--- config.mk ---
export PLATFORM = asap7
export DESIGN_NAME = lane_queue
export DESIGN_NICKNAME = d
export VERILOG_FILES = /design/src/rtl/traffic_pkg.sv /design/src/rtl/lane_queue.sv
export SDC_FILE = /design/constraint.sdc
export NUM_CORES = 1
export LEC_CHECK = 0
export ABC_AREA = 1
export BUFFER_PORTS_ARGS = -buffer_cell BUFx3_ASAP7_75t_R
export CORE_MARGIN = 1
export CORE_UTILIZATION = 25
export CORNER = WC
export DETAILED_ROUTE_END_ITERATION = 10
export PLACE_DENSITY_LB_ADDON = 0.08
export SLEW_MARGIN = 15
export SYNTH_ARGS = -nofsm -noshare
export SYNTH_HDL_FRONTEND = slang
export SYNTH_SLANG_ARGS = --single-unit
--- constraint.sdc ---
# times in ps, capacitances in fF
create_clock -name clk -period 540 [get_ports clk]
set_input_delay 27 -clock clk [delete_from_list [all_inputs] [get_ports clk]]
set_output_delay 27 -clock clk [all_outputs]
set_load 1 [all_outputs]
--- src/rtl/traffic_pkg.sv ---
// Shared types and defaults for the intersection vehicle model.
// Lane FSM states plus default queue depth and departure timing.
package traffic_pkg;

  localparam int MAX_Q_DEF         = 15;
  localparam int START_DELAY_DEF   = 3;
  localparam int DEPART_CYCLES_DEF = 2;

  typedef enum logic [1:0] {
    IDLE,
    RED,
    START,
    FLOW
  } lane_state_t;

endpackage

--- src/rtl/lane_queue.sv ---
// One lane of the intersection: car queue, release FSM and timer.
// Conflict freezes the timer but only a red light leaves START/FLOW.
module lane_queue
  import traffic_pkg::*;
#(
  parameter int MAX_Q         = MAX_Q_DEF,
  parameter int CNT_W         = $clog2(MAX_Q + 1),
  parameter int START_DELAY   = START_DELAY_DEF,
  parameter int DEPART_CYCLES = DEPART_CYCLES_DEF
) (
  input  logic             clk,
  input  logic             rst_n,
  input  logic             i_arrive,
  input  logic             i_light,
  input  logic             i_conflict,
  output logic [CNT_W-1:0] o_count,
  output logic             o_depart,
  output logic             o_overflow
);

  localparam int TMAX = (START_DELAY > DEPART_CYCLES) ?
                        START_DELAY : DEPART_CYCLES;
  localparam int TW   = $clog2(TMAX + 1);

  lane_state_t      r_state;
  lane_state_t      w_state_nxt;
  logic [TW-1:0]    r_tmr;
  logic [TW-1:0]    w_tmr_nxt;
  logic [TW-1:0]    w_tmr_last;
  logic [CNT_W-1:0] r_count;
  logic [CNT_W-1:0] w_count_nxt;
  logic             r_depart;
  logic             r_overflow;
  logic             w_green;
  logic             w_dep;
  logic             w_acc;
  logic             w_drop;

  assign w_green    = i_light & ~i_conflict;
  assign w_tmr_last = (r_state == START) ?
                      TW'(START_DELAY - 1) :
                      TW'(DEPART_CYCLES - 1);

  always_comb begin
    w_state_nxt = r_state;
    w_tmr_nxt   = r_tmr;
    w_dep       = 1'b0;
    unique case (r_state)
      IDLE: begin
        if (i_arrive) begin
          w_state_nxt = w_green ? START : RED;
          w_tmr_nxt   = '0;
        end
      end
      RED: begin
        if (w_green) begin
          w_state_nxt = START;
          w_tmr_nxt   = '0;
        end
      end
      START, FLOW: begin
        if (!i_light) begin
          w_state_nxt = RED;
          w_tmr_nxt   = '0;
        end else if (!i_conflict) begin
          if (r_tmr == w_tmr_last) begin
            w_dep       = 1'b1;
            w_tmr_nxt   = '0;
            w_state_nxt = FLOW;
          end else begin
            w_tmr_nxt = r_tmr + TW'(1);
          end
        end
      end
    endcase
    // A full queue still accepts a car on a departure edge
    w_acc  = i_arrive & ((r_count != CNT_W'(MAX_Q)) | w_dep);
    w_drop = i_arrive & ~w_acc;
    w_count_nxt = r_count + CNT_W'(w_acc) - CNT_W'(w_dep);
    if (r_state != IDLE && w_count_nxt == '0)
      w_state_nxt = IDLE;
  end

  always_ff @(posedge clk) begin
    if (!rst_n) begin
      r_state    <= IDLE;
      r_tmr      <= '0;
      r_count    <= '0;
      r_depart   <= 1'b0;
      r_overflow <= 1'b0;
    end else begin
      r_state    <= w_state_nxt;
      r_tmr      <= w_tmr_nxt;
      r_count    <= w_count_nxt;
      r_depart   <= w_dep;
      r_overflow <= r_overflow | w_drop;
    end
  end

  assign o_count    = r_count;
  assign o_depart   = r_depart;
  assign o_overflow = r_overflow;

endmodule

==> flow_summary_export.csv, run 1 <==
group,metric,value,unit
worst_setup_path,cp_max_fo,5,
worst_setup_path,cp_data_required_time,580,ps
logic_synthesis,ys_seq_area_frac,0.270,
detailed_routing,drt-vias-per-instance,4.61,
floorplan,die_h,8.57,um
floorplan,die-area,73.4,um2
grt,grt_max_degree,6,
logic_synthesis,syn_area_per_cell,0.117,um2
grt,track_usage,0.0358,
worst_setup_path,worstSetupPathType,"reg -> reg",
placed_design,routabilityCongestion,0.475,
logic_synthesis,syn_inst,92,
floorplan,chipWidth,8.57,um
logic_synthesis,yosys_register_bits,10,
worst_hold_path,hold_class,"in -> reg",
cts,clock_sinks,10,
outcome,status,"complete, no violations",
cts,clk_latency,58,ps
logic_synthesis,yosysMostFrequentCell,"INVx1",
detailed_routing,dr.pass1.iters,2,
sta,timing.final.crit_share,0.950,
sta,finClkSkew,3.50,ps
power,irDropWorstVdd,871,uV
grt,grt.overflow.total,0,
cts,clk_pin_slew,30,ps
finish,nNetsFinal,128,
sta,fmax,1.95,GHz
placed_design,port_buffers,10,
detailed_routing,drc,0,
floorplan,core_area,42.3,um2
floorplan,io_pins,11,
placed_design,dpl.hpwl,163,um
logic_synthesis,synth_area_leaders,"DFFHQNx1, NOR2x1, NAND2x1",
finish,area_growth,33.8,%
detailed_routing,drtIter0Drc,28,
worst_setup_path,startpoint_type,"flop",
grt,grt_use_m2,0.0784,
sta,hold_violations,0,
sta,timing.setup.tns,0,ps
logic_synthesis,synth_warnings,1,
worst_setup_path,arrival,553,ps
power,p_leak,167,nW
worst_setup_path,critPathCaptureType,"flop",
cts,cts_buffers,3,
worst_setup_path,critPathMaxStageDelay,104,ps
finish,drive_gt1_frac,0.400,
power,finalPower,0.0671,mW
sta,rsz0062_at_grt,"true",
floorplan,rows,24,
sta,setup_violations,0,
grt,grt_use_m3,0.0658,
finish,final.fill_count,232,
grt,grtUsagem4,0.0181,
logic_synthesis,ys_types,22,
worst_setup_path,cpMaxStageDelayCell,"DFFHQNx1",
worst_setup_path,crit_buf_inv,1,
logic_synthesis,ys_top_cells_by_count,"INVx1, NOR2x1, DFFHQNx1, NAND2x1, AOI21x1",
grt,busiest_layer,"M2",
sta,drv_slew,0,
sta,holdWs,25.9,ps
cts,htreeDepth,1,
logic_synthesis,synth_fp_nets,98,
sta,worstMarginPinSlew,93.1,ps
logic_synthesis,synth-main-ff-cell,"DFFHQNx1",
detailed_routing,wirelength,188,um
detailed_routing,num_vias,775,
sta,period_minus_slack,513,ps
power,p_per_area,4650,mW/mm2
grt,grt_first_pass_wirelength,334,um
logic_synthesis,synth_top_area_share,0.270,
cts,clk_path_buf_depth,2,
cts,root_buffer,"BUFx2",
detailed_routing,post_drt_wl_per_cell,1.12,um
finish,n_antenna_cell,0,
logic_synthesis,yosys.area.top_type,"DFFHQNx1",
worst_setup_path,path_delay_family,"simple AND/OR/NAND/NOR gates",
worst_setup_path,path_cells,"INVx4 > NAND2x2 > NOR2x1 > OAI21x1 > NAND2x1 > NAND2x2 > AND2x4 > FAx1 > NAND2x1 > AO21x1 > AOI21x1 > AOI21x1",
sta,slew_headroom,0.709,
grt,grt_pass1_vias,764,
job,maxCapViolCount,0,
floorplan,initial_core_util,0.255,
finish,final_util,0.341,
cts,cts_tree,"done",
logic_synthesis,synthArstFlopShare,0,
logic_synthesis,synthesis.area,10.8,um2
detailed_routing,route.antenna.remaining_nets,0,
## cells in the final DEF (no fill, tap or decap)
master    Yosys  layout
AND2x2        4       3
AND2x4        0       1
AND3x1        3       3
AND4x1        1       1
AO21x1        4       4
AOI211x1      1       1
AOI21x1       7       7
BUFx2         0      18
BUFx3         0      10
DFFHQNx1     10      10
FAx1          1       1
INVx1        14      14
INVx2         3       3
INVx4         2       2
NAND2x1      10      10
NAND2x2       4       4
NAND3x1       4       4
NOR2x1       11      11
NOR2x2        1       1
NOR3x1        2       2
OA21x2        3       3
OAI21x1       2       2
OR2x2         1       1
OR3x1         2       2
XOR2x2        2       2
## per-stage QoR
step / worst slack, ps / instances / instance area [um2]
detailed placement: 13.6 / 159 / 13.7
CTS: 11.1 / 163 / 14.0
finish: 27.2 / 168 / 14.4
global placement: 16.0 / 159 / 13.7
floorplan: 0.391 / 92 / 10.8
global route: -10.6 / 168 / 14.4
## registers in the layout, indices dropped and copies added (netlist names)
name        count
o_overflow      1
r_state         2
o_count         4
o_depart        1
r_tmr           2
## where the power goes
part | total (mW) | internal [mW] | switching (mW) | leakage (nW)
clock | 0.0102 | 0.00445 | 0.00572 | 2.83
sequential | 0.0249 | 0.0218 | 0.00313 | 26.8
combinational | 0.0320 | 0.0149 | 0.0170 | 137
## cells by family (layout without fill, tap and decap cells)
kind of cell             Yosys count  count (layout)  synth area share
AO/OA/AOI/OAI                     17              17             0.174
buffers and inverters             19              47            0.0892
XOR/XNOR                           2               2            0.0297
flip-flops                        10              10             0.270
AND/OR/NAND/NOR                   43              43             0.418
adder cells (fa/ha/maj)            1               1            0.0189
## path summary, 6_finish.rpt
check	startpoint	endpoint	slack [ps]	depth (start not counted)
max	r_state[1]$_SDFFE_PP0P_	r_state[1]$_SDFFE_PP0P_	27	12
max reg2reg	r_state[1]$_SDFFE_PP0P_	r_state[1]$_SDFFE_PP0P_	27	12
min reg2reg	o_overflow$_SDFF_PN0_	o_overflow$_SDFF_PN0_	78	1
min	rst_n	r_tmr[1]$_SDFFE_PN0P_	26	3
## timing repair
action,CTS,global route
setup endpoints to repair,0,2
endpoints found under the hold margin,2,0
hold buffers,1,0
setup buffers,0,5
resized for setup,0,1
## cell type report
class                      instances  area (um2)  share of cell area
clock buffer                       3       0.219              0.0152
inverter                          19       0.962              0.0667
multi-input combinational         63        6.97               0.483
sequential                        10        2.92               0.202
tap                               48        1.40              0.0970
timing repair buffer              25        1.97               0.136
## tightest hold or removal path, stage by stage
cell and delay (ps):
BUFx2 23, BUFx3 31, AND3x1 25
## layer usage
metal	wire, um	vias up	part of all wire
M1	-	342	-
M2	79	409	0.42
M3	92	16	0.49
M4	9	8	0.048
M5	7	0	0.037
M6	0	0	0
M7	0	-	0
(Power assumes the default switching activity.)
==> run 2: changes to the inputs <==
--- a/config.mk
+++ b/config.mk
@@ -5,8 +5,8 @@
 export SDC_FILE = /design/constraint.sdc
 export NUM_CORES = 1
 export LEC_CHECK = 0
-export ABC_AREA = 1
 export BUFFER_PORTS_ARGS = -buffer_cell BUFx3_ASAP7_75t_R
+export CORE_ASPECT_RATIO = 2
 export CORE_MARGIN = 1
 export CORE_UTILIZATION = 25
 export CORNER = WC
==> run 2 against run 1 <==
Compared with the run above: the flow now finishes with violations (setup timing); register-to-register slack got worse by 100 ps; flip-flop and latch count did not move; utilization rose by 3.7 points; via count rose by 5.9%; first-iteration DRC count fell by 86%; hold slack got worse by 17 ps; synthesized area fell by 10%; critical path type unchanged.
==> flow_summary_export.csv, run 2 <==
group,metric,value,unit
outcome,violations,"setup timing",
logic_synthesis,synthArstFlopShare,0,
logic_synthesis,synth_warnings,1,
floorplan,rows,32,
logic_synthesis,synth_area_leaders,"DFFHQNx1, AND2x2, INVx1",
finish,nNetsFinal,126,
logic_synthesis,ys_types,26,
logic_synthesis,yosys_register_bits,10,
logic_synthesis,syn_area_per_cell,0.120,um2
floorplan,die_h,10.8,um
worst_setup_path,worstSetupPathType,"reg -> reg",
worst_setup_path,startpoint_type,"flop",
worst_setup_path,cpMaxStageDelayCell,"DFFHQNx1",
grt,track_usage,0.0442,
cts,cts_tree,"done",
worst_setup_path,critPathCaptureType,"flop",
logic_synthesis,synthesis.area,9.68,um2
logic_synthesis,syn_inst,81,
cts,htreeDepth,1,
finish,final_util,0.378,
cts,root_buffer,"BUFx2",
cts,clk_path_buf_depth,2,
detailed_routing,drc,0,
worst_setup_path,arrival,669,ps
cts,cts_buffers,3,
worst_setup_path,path_cells,"INVx2 > AND3x4 > OA211x2 > AO21x1 > AND2x2 > FAx1 > XNOR2x1 > XNOR2x2 > OR3x1 > AND2x2 > OR4x1 > OA211x2",
cts,clk_pin_slew,27,ps
floorplan,io_pins,11,
placed_design,dpl.hpwl,204,um
placed_design,routabilityCongestion,0.520,
finish,n_antenna_cell,0,
logic_synthesis,synth_fp_nets,87,
power,irDropWorstVdd,676,uV
placed_design,port_buffers,10,
sta,worstMarginPinSlew,78.7,ps
logic_synthesis,yosys.area.top_type,"DFFHQNx1",
sta,timing.final.crit_share,1.14,
logic_synthesis,ys_seq_area_frac,0.301,
grt,grt.overflow.total,0,
worst_hold_path,hold_class,"in -> reg",
finish,final_cell_mix,"BUFx2, INVx1, BUFx3, DFFHQNx1, AND2x2",
sta,hold_violations,0,
job,maxCapViolCount,0,
finish,largest_reg_flops,4,
detailed_routing,route.antenna.remaining_nets,0,
logic_synthesis,synth_top_area_share,0.301,
detailed_routing,drt-m2-wl,63,um
worst_setup_path,critPathMaxStageDelay,95,ps
power,finalPower,0.0497,mW
floorplan,die-area,69.1,um2
detailed_routing,wirelength,234,um
logic_synthesis,ys_top_cells_by_count,"INVx1, DFFHQNx1, AND2x2",
grt,grt_max_degree,13,
sta,setup_violations,2,
finish,drive_gt1_frac,0.568,
sta,holdWs,9.13,ps
floorplan,initial_core_util,0.256,
sta,rsz0062_at_grt,"true",
grt,grt_pass1_vias,834,
power,p_leak,190,nW
sta,fin_ws,-76.7,ps
cts,ctsResizeCount,0,
grt,grt_first_pass_wirelength,368,um
detailed_routing,drtIter0Drc,4,
sta,timing.setup.tns,-139,ps
sta,slew_headroom,0.754,
finish,area_growth,47.4,%
outcome,status,"complete, but fails checks",
sta,period_minus_slack,617,ps
detailed_routing,routed-wl-m3,150,um
worst_setup_path,cp_data_required_time,592,ps
worst_setup_path,cp_max_fo,3,
detailed_routing,post_drt_wl_per_cell,1.29,um
floorplan,core_area,37.8,um2
logic_synthesis,synth-main-ff-cell,"DFFHQNx1",
cts,clk_latency,57,ps
floorplan,chipWidth,6.40,um
sta,fmax,1.62,GHz
finish,layout_commonest_cell,"BUFx2",
detailed_routing,dr.pass1.iters,2,
detailed_routing,wl_m4,12,um
cts,clock_sinks,10,
sta,finClkSkew,3.57,ps
sta,drv_slew,0,
detailed_routing,drt-vias-per-instance,4.51,
power,p_per_area,3480,mW/mm2
cts,cts_hold_buf,0,
detailed_routing,num_vias,821,
logic_synthesis,yosysMostFrequentCell,"INVx1",
-- run 2: cell types whose count changed after synthesis, sizes merged, moves of 4 or more --
cell,delta
AND2,+5
NAND2,-12
AOI21,-7
NOR2,-12
NAND3,-4
AND3,+5
-- run 2: worst paths after layout --
kind,from,to,slack (ps),depth (start not counted)
worst max-delay path,r_tmr[0]$_SDFFE_PN0P_,r_state[0]$_SDFFE_PP0P_,-77,12
worst min-delay path,rst_n,o_depart$_SDFF_PN0_,9,2
worst max register to register,r_tmr[0]$_SDFFE_PN0P_,r_state[0]$_SDFFE_PP0P_,-77,12
worst min register to register,o_overflow$_SDFF_PN0_,o_overflow$_SDFF_PN0_,101,2
-- run 2: cell families after synthesis --
family          synth area share
simple gates               0.310
xor+xnor                  0.0512
fa+ha+maj                 0.0211
buf+inv                    0.122
compound gates             0.194
flops                      0.301
-- run 2: what timing repair did --
| action | in CTS | in global routing |
|---|---|---|
| setup buffers | 1 | 3 |
| pin swaps | 0 | 0 |
| setup endpoints to repair | 2 | 2 |
-- run 2: routing by layer --
metal	global-route usage	share of wire	vias up
M4	0.0132	0.051	9
M1	-	-	343
M6	0	0	0
M3	0.121	0.64	32
M7	0	0	-
M2	0.0573	0.27	437
M5	0.0160	0.030	0
-- run 2: power by group --
| group | switching, mW | leakage, nW | internal (mW) | total (mW) |
|---|---|---|---|---|
| sequential | 0.00107 | 26.3 | 0.0195 | 0.0206 |
| clock | 0.00537 | 2.83 | 0.00444 | 0.00982 |
| combinational | 0.00827 | 161 | 0.0108 | 0.0192 |
-- run 2: critical path, delay by kind of cell (launching register included) --
kind / cells / cell delay (ps)
simple gates: 5 / 208
compound gates: 3 / 141
xor+xnor: 2 / 103
flops: 1 / 95
fa+ha+maj: 1 / 43
buf+inv: 1 / 20
-- run 2: layout make-up --
class,instances,area [um2]
sequential,10,2.92
inverter,17,0.816
fill,212,23.5
tap,64,1.87
clock buffer,3,0.219
timing repair buffer,37,2.87
multi-input combinational,51,5.58
-- run 2: per-stage QoR --
| stage | std cells | setup WS, ps | area [um2] |
|---|---|---|---|
| final | 182 | -76.7 | 14.3 |
| after global routing | 182 | -92.5 | 14.3 |
| after CTS | 179 | -79.1 | 14.1 |
| after detailed placement | 175 | -74.7 | 13.8 |
| after global placement | 175 | -67.1 | 13.8 |
| after floorplan | 81 | -110 | 9.68 |
